[config.mk]
export PLATFORM = ihp-sg13g2
export DESIGN_NAME = io_config_loader
export DESIGN_NICKNAME = d
export VERILOG_FILES = /design/src/rtl/io_config_loader.sv
export SDC_FILE = /design/constraint.sdc
export NUM_CORES = 1
export LEC_CHECK = 0
export ABC_AREA = 1
export BUFFER_PORTS_ARGS = -buffer_cell sg13g2_buf_2
export CAP_MARGIN = 20
export CORE_MARGIN = 20
export CORE_UTILIZATION = 40
export CTS_BUF_LIST = sg13g2_buf_2
export DETAILED_ROUTE_END_ITERATION = 6
export SETUP_SLACK_MARGIN = 0.02
export SLEW_MARGIN = 30
export SYNTH_ARGS = -nofsm -noshare
export SYNTH_HDL_FRONTEND = slang
export SYNTH_SLANG_ARGS = --single-unit
export TNS_END_PERCENT = 30
[constraint.sdc]
create_clock -name IOCLK -period 2.45 [get_ports IOCLK]
set_input_delay 0.49 -clock IOCLK [delete_from_list [all_inputs] [get_ports IOCLK]]
set_output_delay 0.49 -clock IOCLK [all_outputs]
set_load 0.02 [all_outputs]
[src/rtl/io_config_loader.sv]
// Serial configuration loader for a column of I/O blocks: receives a framed
// bitstream (sync word, per-IOB payload, even parity) and commits it atomically.
module io_config_loader #(
    parameter int          NUM_IOB   = 8,
    parameter logic [7:0]  SYNC_WORD = 8'hA5
) (
    input  logic                   IOCLK,
    input  logic                   RST,
    input  logic                   CFG_START,
    input  logic                   CFG_VALID,
    input  logic                   CFG_DIN,
    output logic [2*NUM_IOB-1:0]   TSMUX_OUT,
    output logic [NUM_IOB-1:0]     DORREG_OUT,
    output logic                   BUSY,
    output logic                   DONE,
    output logic                   ERR
);

    localparam int PAY_W   = 3 * NUM_IOB;
    localparam int CNT_RAW = $clog2(PAY_W + 1);
    // The same counter also runs the 8-bit sync phase, so it never drops below 3 bits.
    localparam int CNT_W   = (CNT_RAW < 3) ? 3 : CNT_RAW;

    typedef enum logic [1:0] {
        IDLE   = 2'd0,
        SYNC   = 2'd1,
        DATA   = 2'd2,
        PARITY = 2'd3
    } state_t;

    state_t                 state_q,  state_d;
    logic [CNT_W-1:0]       cnt_q,    cnt_d;
    logic [7:0]             shift_q,  shift_d;
    logic [PAY_W-1:0]       stage_q,  stage_d;
    logic                   par_q,    par_d;
    logic [2*NUM_IOB-1:0]   tsmux_q,  tsmux_d;
    logic [NUM_IOB-1:0]     dorreg_q, dorreg_d;
    logic                   done_q,   done_d;
    logic                   err_q,    err_d;

    logic [7:0]             shift_next;
    logic [2*NUM_IOB-1:0]   stage_ts;
    logic [NUM_IOB-1:0]     stage_dr;

    assign shift_next = {shift_q[6:0], CFG_DIN};

    // Payload is shifted in from the LSB, so IOB 0 (sent first) ends up at the top.
    generate
        for (genvar gi = 0; gi < NUM_IOB; gi++) begin : g_unpack
            assign stage_ts[2*gi+1 -: 2] = stage_q[PAY_W-1-3*gi -: 2];
            assign stage_dr[gi]          = stage_q[PAY_W-3-3*gi];
        end
    endgenerate

    always_comb begin
        state_d  = state_q;
        cnt_d    = cnt_q;
        shift_d  = shift_q;
        stage_d  = stage_q;
        par_d    = par_q;
        tsmux_d  = tsmux_q;
        dorreg_d = dorreg_q;
        done_d   = done_q;
        err_d    = err_q;

        if (CFG_START) begin
            state_d = SYNC;
            cnt_d   = '0;
            shift_d = '0;
            stage_d = '0;
            par_d   = 1'b0;
            done_d  = 1'b0;
            err_d   = 1'b0;
        end else if (CFG_VALID) begin
            case (state_q)
                SYNC: begin
                    shift_d = shift_next;
                    if (cnt_q == CNT_W'(7)) begin
                        cnt_d = '0;
                        if (shift_next == SYNC_WORD) begin
                            state_d = DATA;
                        end else begin
                            state_d = IDLE;
                            err_d   = 1'b1;
                        end
                    end else begin
                        cnt_d = cnt_q + CNT_W'(1);
                    end
                end
                DATA: begin
                    stage_d = {stage_q[PAY_W-2:0], CFG_DIN};
                    par_d   = par_q ^ CFG_DIN;
                    if (cnt_q == CNT_W'(PAY_W - 1)) begin
                        cnt_d   = '0;
                        state_d = PARITY;
                    end else begin
                        cnt_d = cnt_q + CNT_W'(1);
                    end
                end
                PARITY: begin
                    state_d = IDLE;
                    // Even parity overall: the parity bit must equal the payload XOR.
                    if (par_q == CFG_DIN) begin
                        tsmux_d  = stage_ts;
                        dorreg_d = stage_dr;
                        done_d   = 1'b1;
                    end else begin
                        err_d = 1'b1;
                    end
                end
                default: begin
                end
            endcase
        end
    end

    always_ff @(posedge IOCLK) begin
        if (RST) begin
            state_q  <= IDLE;
            cnt_q    <= '0;
            shift_q  <= '0;
            stage_q  <= '0;
            par_q    <= 1'b0;
            tsmux_q  <= '0;
            dorreg_q <= '0;
            done_q   <= 1'b0;
            err_q    <= 1'b0;
        end else begin
            state_q  <= state_d;
            cnt_q    <= cnt_d;
            shift_q  <= shift_d;
            stage_q  <= stage_d;
            par_q    <= par_d;
            tsmux_q  <= tsmux_d;
            dorreg_q <= dorreg_d;
            done_q   <= done_d;
            err_q    <= err_d;
        end
    end

    assign TSMUX_OUT  = tsmux_q;
    assign DORREG_OUT = dorreg_q;
    assign BUSY       = (state_q != IDLE);
    assign DONE       = done_q;
    assign ERR        = err_q;

endmodule

Word level (Yosys, flattened, before mapping)
Index checks and enable logic that the tools add are counted.

Muxes and demuxes: 13. Bitwise logic cells: 2. Add/sub/neg operators: 1. Equal/unequal tests: 13. Reductions and logical operators: 15.

Operators with widths (number): 4-bit AND reduction (3); 5-bit 2-to-1 mux (2); 5-bit one-hot mux with 2 select lines (1); 8-bit equality test (second input constant) (1); 2-bit != test (second input constant) (4); 2-bit nonzero test (4); 2-bit 2-to-1 mux (3); 3-bit != test (second input constant) (2); 2-bit one-hot mux with 3 select lines (1); 2-bit AND reduction (3); 5-bit by 1-bit adder with 5-bit output (second input constant) (1); 5-bit by 3-bit equality test with 1-bit output (second input constant) (1); 5-bit equality test (second input constant) (1); 1-bit 2-to-1 mux (5); 5-bit AND reduction (1); 2-bit equality test (second input constant) (2); 4-bit nonzero test (1); 3-bit AND reduction (1); 3-bit nonzero test (1); 2-bit by 1-bit equality test with 1-bit output (second input constant) (1); 1-bit one-hot mux with 2 select lines (1); 2-bit OR reduction (1); 1-bit equality test (1); 1-bit NOT (1); 1-bit XOR (1).

Word-level logic and storage cells: 54. Output and inout port bits: 27. Input bits: 5. Register bits after elaboration: 65.

Depth between registers and ports, before layout
Gate-level depths: netlist (run 1).

Depth after elaboration: 6. Mapped depth: 10. Mapped depth without buffers: 9.

Worst setup path after synthesis (run 1)
Ideal clock, no wire load.

Kind: input-to-reg. From: in CFG_DIN. To: reg dorreg_q[0] (netlist: DORREG_OUT[0]). Cell stages on the path: 8. Data arrival time: 1124 ps. Setup slack: 1204 ps. Required time: 2328 ps. Library setup time: 122 ps. Buffers on the path: 1. Path through: xnor2_1 > nand2_2 > nor2_2 > nand2_2 > inv_4 > buf_8 > o21ai_1 > a21oi_2.

Cells in the longest elaborated chain, start to end: 2.

Ends and longest elaborated chain: start: declaration (line 11) `input logic CFG_DIN,`; 1-bit equality test (line 103) `if (par_q == CFG_DIN) begin`; 4-bit AND reduction (no source line); end signal: assignment (line 135) `dorreg_q <= dorreg_d;`; end: declaration (line 37) `logic [NUM_IOB-1:0] dorreg_q, dorreg_d;`.

No other way between the ends. A chain may end at the register's enable or synchronous reset.

Final worst setup path (run 1)
From: reg state_q[1]. To: reg stage_q[12].

Cells in the longest elaborated chain, start to end: 2.

Ends and longest elaborated chain: start: declaration (line 31) `state_t state_q, state_d;`; start signal: assignment (line 129) `state_q <= state_d;`; 2-bit equality test (line 75) `case (state_q)`; 2-bit AND reduction (no source line); end signal: assignment (line 132) `stage_q <= stage_d;`; end: declaration (line 34) `logic [PAY_W-1:0] stage_q, stage_d;`.

No other way between the ends.

==> metrics.txt, run 1 <==
Pins Over Slew Limit=0; Critical Path Fanout Max=8; share of layout cells above drive strength 1=17.2%; Root Driver=buf_2; Metal2 WL=4.15 mm; Worst-Margin Slew=0.315 ns; Die ar.=23800 um2; syn_area_per_cell=17.8 um2; total global-route track usage=4.97%; fin crit share=60.8%; top-level port count=32; Mapped Area=5240 um2; WL final=8.12 mm; Comb pwr share=2.9%; DRT iter0 DRCs=96; Internal Pwr Total=1600 uW; total number of yosys warnings=1; R2R setup slack=0.96 ns; Hold WS=0.293 ns; nets@finish=422; initial antenna violation count=0; pwr dens=307 nW/um2; IO buf count=31; antenna-violating nets left=0; net switching power=297 uW; GR Overflow Total=0; worst min path class=flip-flop to flip-flop; Sequential cell area=3180 um2; ANT cells=0; cts repair resizes=0; Max VDD drop=0.00267 V; Worst-Skew Late Latency=0.32 ns; critical path required time=2.66 ns; vias in the first global route=2301; DRC Markers=0; Starting Density=41.8%; CP max stage cell=dfrbpq_1; Leakage Power=0.410 uW; wire per inst=18.9 um; Die Y=154 um; maxcap violations=0; first-pass GRT wire length=13.1 mm; row count=29; H-tree depth=4; crit path launch type=flip-flop; multi-input combinational cell area=1590 um2; Seq/Total Area, Yosys=60.8%; post-CTS setup buffers=0; CTS sink cnt=65; Slew HR=87.4%; hold buffer count at cts=0; crit path time final=1.49 ns; critical path endpoint category=flip-flop; Metal4 wire length=148 um; CTS tree=built; status=finished, violations left; Synth cell types=23; routability cong.=0.477; failing checks=max-fanout violations; clock buffer depth=2; DP HPWL=6.25 mm; tap cells=0; largest net degree at the start of global routing=17; core area=12500 um2; critical path class=flip-flop to flip-flop; Yosys reg bits=65; Area Growth Syn to Fin=18.2%; Die Wd=154 um; most used cell, CP=inv_2; final worst setup slack=0.959 ns; clock skew=0.0100 ns; post-route core utilization=49.4%; # fillers=770; max-fanout violation count=1; worst-path cell chain=inv_2 > nor2_2 > inv_2 > nor2_1 > buf_1 > inv_2 > buf_1 > o21ai_1 > a21oi_1; Clock Pin Slew Worst Setup and Hold Paths=0.06 ns; setup TNS=0 ns; RSZ-0062 raised after global routing=no; Max Freq=671 MHz; Finished Cell Area=6190 um2; final hold viol count=0; routed via count=2203; Setup violations, final=0; crit path DAT=1.70 ns; clock power share=21.4%; Num CTS Buffers=17; dpl ws=0.869 ns; 1st-pass router iterations=4; Metal3 wire length=3.82 mm; slowest stage delay, CP=0.29 ns; Flop pwr share=75.7%; Sw Share=15.7%; Post-Synthesis Cells=295; Post-synth top flop=dfrbpq_1; Placed Area=5950 um2; Vias/cell=5.12
==> sequential cells by signal, summed over array words and instances, names as in the netlist, 2 cells and up <==
| register | count |
|---|---|
| stage_q | 24 |
| TSMUX_OUT | 16 |
| DORREG_OUT | 8 |
| shift_q | 7 |
| cnt_q | 5 |
| state_q | 2 |
==> cell usage in the layout (no fill, tap or decap), drive strengths merged, types with 3 or more instances in the layout <==
master and instances:
tiehi 65, nor2b 3, nor3 3, nor2 12, dfrbpq 65, a21oi 64
nand2 17, nand3 5, inv 60, o21ai 61, buf 72
==> power groups by stage <==
stage | Combinational (uW) | Clock, uW | Sequential, uW
after floorplan | 39.9 | 0 | 1460
after global placement | 52.6 | 0 | 1460
after detailed placement | 53.4 | 0 | 1460
after CTS | 53.7 | 421 | 1440
after global routing | 63.4 | 472 | 1430
final | 55.0 | 405 | 1440
==> synth_stat cells, types with 2 or more instances <==
library cell,instances,area (um2)
a21oi_1,49,445
a21oi_2,15,218
buf_1,5,36.3
buf_2,4,36.3
buf_4,4,58.1
buf_8,3,70.8
dfrbpq_1,65,3180
inv_1,40,218
inv_2,4,29.0
nand2_1,15,109
nand2_2,2,21.8
nand3_1,5,45.4
nor2_1,9,65.3
nor2_2,3,32.7
nor2b_1,2,18.1
nor3_1,3,27.2
o21ai_1,61,553
==> cells by family (layout without fill, tap and decap cells) <==
group / after synthesis / in the layout / synth area share [%]
AOI/OAI and AO/OA: 125 / 125 / 23.2
DFF: 65 / 65 / 60.8
buffers and inverters: 61 / 132 / 8.77
and+or+nand+nor: 42 / 42 / 6.79
other: 1 / 65 / 0.139
xor gates and xnor gates: 1 / 1 / 0.277
==> metrics by stage <==
step	cells	power [uW]
floorplan	359	1500
global placement	398	1520
detailed placement	398	1520
CTS	430	1910
global route	430	1970
finish	430	1900
==> critical path: cells and delay by family (launching register included) <==
kind	cells	cell delay, ns
AOI/OAI and AO/OA	2	0.18
buffers and inverters	5	0.56
DFF	1	0.29
and+or+nand+nor	2	0.36
==> layout make-up <==
type | instances | share of cell area (%)
clock buffers | 17 | 2.49
clock inverters | 15 | 1.32
inverters | 45 | 4.16
multi-input cells | 168 | 25.6
flip-flops and latches | 65 | 51.4
tie cells | 65 | 7.62
repair buffers | 55 | 7.36
==> layer usage <==
layer	share of wire [%]	track usage, %
Metal4	1.8	0
Metal5	0	0
Metal2	51	11.7
Metal3	47	8.52
==> final timing paths <==
path	from	end	cells after the start
max	state_q[1]	stage_q[12]	9
min	DORREG_OUT[5]	DORREG_OUT[5]	2
max reg2reg	state_q[1]	stage_q[12]	9
min reg2reg	DORREG_OUT[5]	DORREG_OUT[5]	2
Power figures use the tool's default switching activity.
==> run 2, diff against run 1 <==
--- a/config.mk
+++ b/config.mk
@@ -5,7 +5,7 @@
 export SDC_FILE = /design/constraint.sdc
 export NUM_CORES = 1
 export LEC_CHECK = 0
-export ABC_AREA = 1
+export ABC_AREA = 0
 export BUFFER_PORTS_ARGS = -buffer_cell sg13g2_buf_2
 export CAP_MARGIN = 20
 export CORE_MARGIN = 20
==> constraint.sdc (replaced) <==
create_clock -name IOCLK -period 1.5 [get_ports IOCLK]
set_input_delay 0.3 -clock IOCLK [delete_from_list [all_inputs] [get_ports IOCLK]]
set_output_delay 0.3 -clock IOCLK [all_outputs]
set_load 0.02 [all_outputs]
==> metrics.txt, run 2 <==
status=finished, violations left; failing checks=max-fanout violations; pwr dens=469 nW/um2 (+53%); Max Freq=797 MHz; Leakage Power=0.448 uW (+9.1%); commonest cells after routing, fill and taps aside=96 x nand2_1, 65 x dfrbpq_1, 65 x tiehi; crit path DAT=0.95 ns (-0.75 ns); Vias/cell=5.03 (-1.8%); top post-synthesis cells by count=96 x nand2_1, 65 x dfrbpq_1, 42 x a21oi_1, 20 x a21oi_2, 20 x nand2_2; commonest non-fill, non-tap cell in the layout=nand2_1; largest family of logic cells by synthesized area=simple AND/OR/NAND/NOR gates; critical path endpoint category=output pin; routability cong.=0.478 (+0.10%); Die Wd=158 um (+2.5%); top-level port count=32 (unchanged); most numerous cell in the Yosys netlist=nand2_1; row count=30 (+3.4%); grt peak-use layer=Metal2; GR Overflow Total=0 (unchanged); IO buf count=31 (unchanged); critical path class=flip-flop to output pin; hold buffer count at cts=0 (unchanged); routed via count=2258 (+2.5%); Synth cell types=28 (+22%); R2R setup slack=0.29 ns (-0.67 ns); multiplexer fraction of the synthesized cell area=0% (unchanged); WL final=8.66 mm (+6.7%); Root Driver=buf_2; largest cells by area after synthesis=dfrbpq_1 57%, nand2_1 12%, a21oi_1 6.8%; core area=13400 um2 (+6.9%); final hold viol count=0 (unchanged); nets@finish=441 (+4.5%); Critical Path Fanout Max=7 (-1); fin crit share=83.6%; share of the synthesized area in the top cell type=56.8% (-4.0 points); CTS sink cnt=65 (unchanged); Slew HR=86.9% (-0.54 points); ANT cells=0 (unchanged); Max VDD drop=0.00525 V (+96%); Hold WS=0.175 ns (-0.118 ns); Metal3 wire length=3.73 mm (-2.3%); Metal2 WL=4.83 mm (+16%); GRT Metal3 Usage=7.96% (-0.56 points); largest net degree at the start of global routing=17 (unchanged); DRT iter0 DRCs=77 (-20%); crit path launch type=flip-flop; wire per inst=19.3 um (+2.2%); Worst-Margin Slew=0.328 ns (+0.0134 ns); DRC Markers=0 (unchanged); Metal4 usage=0% (unchanged); first-pass GRT wire length=14.3 mm (+8.6%); Num CTS Buffers=17 (unchanged); share of layout cells above drive strength 1=20.3% (+3.1 points); Simple-Gate Fraction of Synth Area=22.1% (+15 points); H-tree depth=4 (unchanged); Post-synth top flop=dfrbpq_1; setup TNS=0 ns (unchanged); initial antenna violation count=0 (unchanged); cts repair resizes=0 (unchanged); total global-route track usage=5.13% (+0.16 points); Seq/Total Area, Yosys=56.8% (-4.0 points); grt Metal2 use=13.2% (+1.4 points); syn_area_per_cell=17.7 um2 (-0.11%); Starting Density=41.8% (about the same); largest area contributor in the netlist=dfrbpq_1; tap cells=0 (unchanged); Die Y=158 um (+2.5%); Die ar.=25100 um2 (+5.2%); maxcap violations=0 (unchanged); critical path required time=1.20 ns (-1.46 ns); Metal4 wire length=103 um (-30%); total number of yosys warnings=1 (unchanged); 1st-pass router iterations=4 (unchanged); worst min path class=input pin to flip-flop; crit path time final=1.25 ns; complex-gate fraction of the synthesized area=13.0% (-10 points); clock buffer depth=2 (unchanged); antenna-violating nets left=0 (unchanged); Mapped Area=5600 um2 (+7.0%); Setup violations, final=0 (unchanged); post-CTS setup buffers=0 (unchanged); Yosys reg bits=65 (unchanged); CTS tree=built; DP HPWL=6.60 mm (+5.6%); # fillers=805 (+4.5%); Clock Pin Slew Worst Setup and Hold Paths=0.06 ns (about the same); Post-Synthesis Cells=316 (+7.1%); Worst-Skew Late Latency=0.31 ns (about the same); synthesized-area fraction occupied by xor and xnor cells=1.55% (+1.3 points); Area Growth Syn to Fin=16.1%; Pins Over Slew Limit=0 (unchanged); vias in the first global route=2385 (+3.7%); RSZ-0062 raised after global routing=no; clock skew=0.00852 ns (-0.00149 ns); max reg flops=24 (unchanged); Reg with most FFs=stage_q; max-fanout violation count=1 (unchanged)
[run 2: cell count changes in the layout (fill, tap and decap cells not counted), moves of 4 or more]
cell	change
nand2_1	+81
inv_1	-33
or3_1	+4
o21ai_1	-58
nand3b_1	+4
a21oi_1	-7
a21oi_2	+5
inv_2	-4
nand2_2	+18
[run 2: cell families (layout without fill, tap and decap cells)]
group | count (synthesis) | in the layout
DFF | 65 | 65
and+or+nand+nor | 148 | 148
AOI/OAI and AO/OA | 67 | 67
buffers and inverters | 29 | 98
other | 1 | 65
xor gates and xnor gates | 6 | 6
[run 2: where the power goes]
part           internal (uW)  switching [uW]  total [uW]
logic                   13.0            53.2        66.3
registers               2330            2.76        2330
clock network            250             404         654
total                   2590             460        3050
[run 2: final timing paths]
kind	endpoint	from	cells after the start
worst max register to register	stage_q[11]	state_q[1]	7
worst min register to register	DONE	DONE	2
worst max-delay path	BUSY	state_q[1]	4
worst min-delay path	DORREG_OUT[6]	RST	2
[run 2: critical path, stage by stage, from the launching register on]
cell and delay, ns:
dfrbpq_1 0.26, buf_1 0.17, inv_1 0.07, nand2_1 0.04, buf_2 0.10
[run 2: per-stage QoR]
stage               util [%]  area [um2]  total power (uW)  setup slack (ns)  std cells
finish                  48.6        6500              3050             0.245        449
global route            48.6        6500              3170             0.130        449
CTS                     48.6        6500              3080             0.224        449
detailed placement      46.8        6270              2440             0.146        417
global placement        46.8        6270              2440             0.193        417
floorplan                  -        6070              2420             0.486        380
[run 2: metal layers]
metal | share of wire, % | vias to the layer above
Metal1 | - | 1270
Metal2 | 56 | 972
Metal3 | 43 | 16
Metal4 | 1.2 | 0
Metal5 | 0 | -
[run 2: final cells by class]
type / instances / area (um2) / share of cell area (%)
sequential: 65 / 3180 / 49.0
multi-input combinational: 221 / 2050 / 31.5
timing repair buffer: 59 / 524 / 8.06
tie: 65 / 472 / 7.25
clock buffer: 17 / 154 / 2.37
clock inverter: 15 / 81.6 / 1.26
inverter: 7 / 38.1 / 0.586
==> run 3, diff against run 2 <==
--- a/config.mk
+++ b/config.mk
@@ -5,7 +5,7 @@
 export SDC_FILE = /design/constraint.sdc
 export NUM_CORES = 1
 export LEC_CHECK = 0
-export ABC_AREA = 0
+export ABC_AREA = 1
 export BUFFER_PORTS_ARGS = -buffer_cell sg13g2_buf_2
 export CAP_MARGIN = 20
 export CORE_MARGIN = 20
==> constraint.sdc (replaced) <==
create_clock -name IOCLK -period 1.08 [get_ports IOCLK]
set_input_delay 0.216 -clock IOCLK [delete_from_list [all_inputs] [get_ports IOCLK]]
set_output_delay 0.216 -clock IOCLK [all_outputs]
set_load 0.02 [all_outputs]
==> metrics.txt, run 3 (synthesized netlist as in run 1, its figures left out) <==
status=finished, violations left; failing checks=max-fanout violations; Worst-Skew Late Latency=0.33 ns (+0.02 ns); Slew HR=92.3% (+5.4 points); first-pass GRT wire length=13.4 mm (-6.1%); RSZ-0062 raised after global routing=yes; CTS sink cnt=65 (unchanged); tap cells=0 (unchanged); top-level port count=32 (unchanged); Pins Over Slew Limit=0 (unchanged); Sw Share=15.6% (+0.56 points); clock skew=0.00644 ns (-0.00208 ns); 1st-pass router iterations=4 (unchanged); nets@finish=436 (-1.1%); Vias/cell=4.96 (-1.4%); commonest cells after routing, fill and taps aside=65 x tiehi, 62 x dfrbpq_1, 61 x o21ai_1; hold path start=CFG_START; Flop pwr share=75.6% (-0.8 points); DRC Markers=0 (unchanged); ANT cells=0 (unchanged); Starting Density=41.8% (about the same); Hold WS=0.0819 ns (-0.0929 ns); fin crit share=93.6%; antenna-violating nets left=0 (unchanged); R2R setup slack=0.08 ns (-0.21 ns); maxcap violations=0 (unchanged); commonest non-fill, non-tap cell in the layout=tiehi; Comb pwr share=3.2% (+1.0 points); crit path time final=1.01 ns; Leakage Power=0.401 uW (-11%); worst r2r src=par_q; routability cong.=0.485 (+1.5%); max-fanout violation count=1 (unchanged); core area=12500 um2 (-6.5%); worst min path class=input pin to flip-flop; Reg with most FFs=stage_q; largest net degree at the start of global routing=17 (unchanged); crit path launch type=input pin; Area Growth Syn to Fin=23.5%; GR Overflow Total=0 (unchanged); total global-route track usage=5.14% (+0.0060 points); Clock Pin Slew Worst Setup and Hold Paths=0.06 ns (about the same); WL final=8.26 mm (-4.7%); DP HPWL=6.36 mm (-3.6%); wire per inst=18.6 um (-3.6%); vias in the first global route=2321 (-2.7%); pwr dens=668 nW/um2 (+42%); critical path required time=1.28 ns (+0.08 ns); Power Total=4320 uW (+41%); Worst-Margin Slew=0.194 ns (-0.135 ns); critical path class=input pin to flip-flop; Die Y=154 um (-2.5%); clock buffer depth=2 (unchanged); net switching power=674 uW (+47%); final hold viol count=0 (unchanged); Die Wd=154 um (-2.5%); Critical Path Fanout Max=8 (+1); share of layout cells above drive strength 1=21.8% (+1.6 points); max reg flops=24 (unchanged); crit path from=RST; Num CTS Buffers=17 (unchanged); Die ar.=23800 um2 (-4.9%); CTS tree=built; initial antenna violation count=0 (unchanged); DRT iter0 DRCs=71 (-7.8%); row count=29 (-3.3%); crit path DAT=1.21 ns (+0.26 ns); H-tree depth=4 (unchanged); Root Driver=buf_2; Internal Pwr Total=3640 uW (+41%); Max VDD drop=0.00638 V (+22%); routed via count=2202 (-2.5%); clock power share=21.2% (-0.2 points); critical path endpoint category=flip-flop; Max Freq=989 MHz; IO buf count=31 (unchanged); Setup violations, final=0 (unchanged)
## run 3: stage by stage
stage	instances	TNS, ns	cell area (um2)	utilization [%]	setup WS [ns]
3_5_place_dp	411	-0.0567	6190	49.5	-0.0169
4_1_cts	444	0	6450	51.5	0.0346
2_1_floorplan	359	0	5700	-	0.108
5_1_grt	444	0	6470	51.6	0.00127
3_3_place_gp	411	0	6190	49.5	0.0155
6_report	444	0	6470	51.6	0.0693
## run 3: critical path: stages
cell and delay [ns]:
dlygate4sd3_1 0.36, buf_2 0.09, nor2_1 0.09, buf_2 0.15
buf_1 0.16, o21ai_1 0.08, a21oi_1 0.08
## run 3: area by class of cell
type	instances	area, um2
clock inverter	15	81.6
fill	748	6060
timing repair buffer	69	713
clock buffer	17	154
tie	65	472
multi-input combinational	168	1600
sequential	65	3190
inverter	45	259
## run 3: repair_timing
action / 4_1_cts / 5_1_grt
gates cloned: 0 / 0
setup buffers: 0 / 0
pin swaps: 0 / 2
setup endpoints to repair: 2 / 18
resized for setup: 1 / 7
hold buffers: 1 / 0
endpoints found under the hold margin: 1 / 0
## run 3: path summary, 6_finish.rpt
kind                                      end  cells past startpoint
worst min-delay path               state_q[0]                      3
worst max-delay path              stage_q[18]                      7
worst min register to register   TSMUX_OUT[3]                      2
worst max register to register  TSMUX_OUT[12]                      8
## run 3: per-layer routing
layer / global-route usage [%] / up-vias / routed length, um
Metal1: - / 1254 / -
Metal2: 12.2 / 931 / 4280
Metal3: 8.74 / 17 / 3840
Metal4: 0 / 0 / 144
Metal5: 0 / - / 0
## run 3: power by group through the flow
stage	sequential (uW)	combinational, uW	clock, uW
floorplan	3320	90.5	0
global placement	3320	130	0
detailed placement	3320	132	0
CTS	3260	135	955
global route	3250	160	1080
finish	3260	139	916
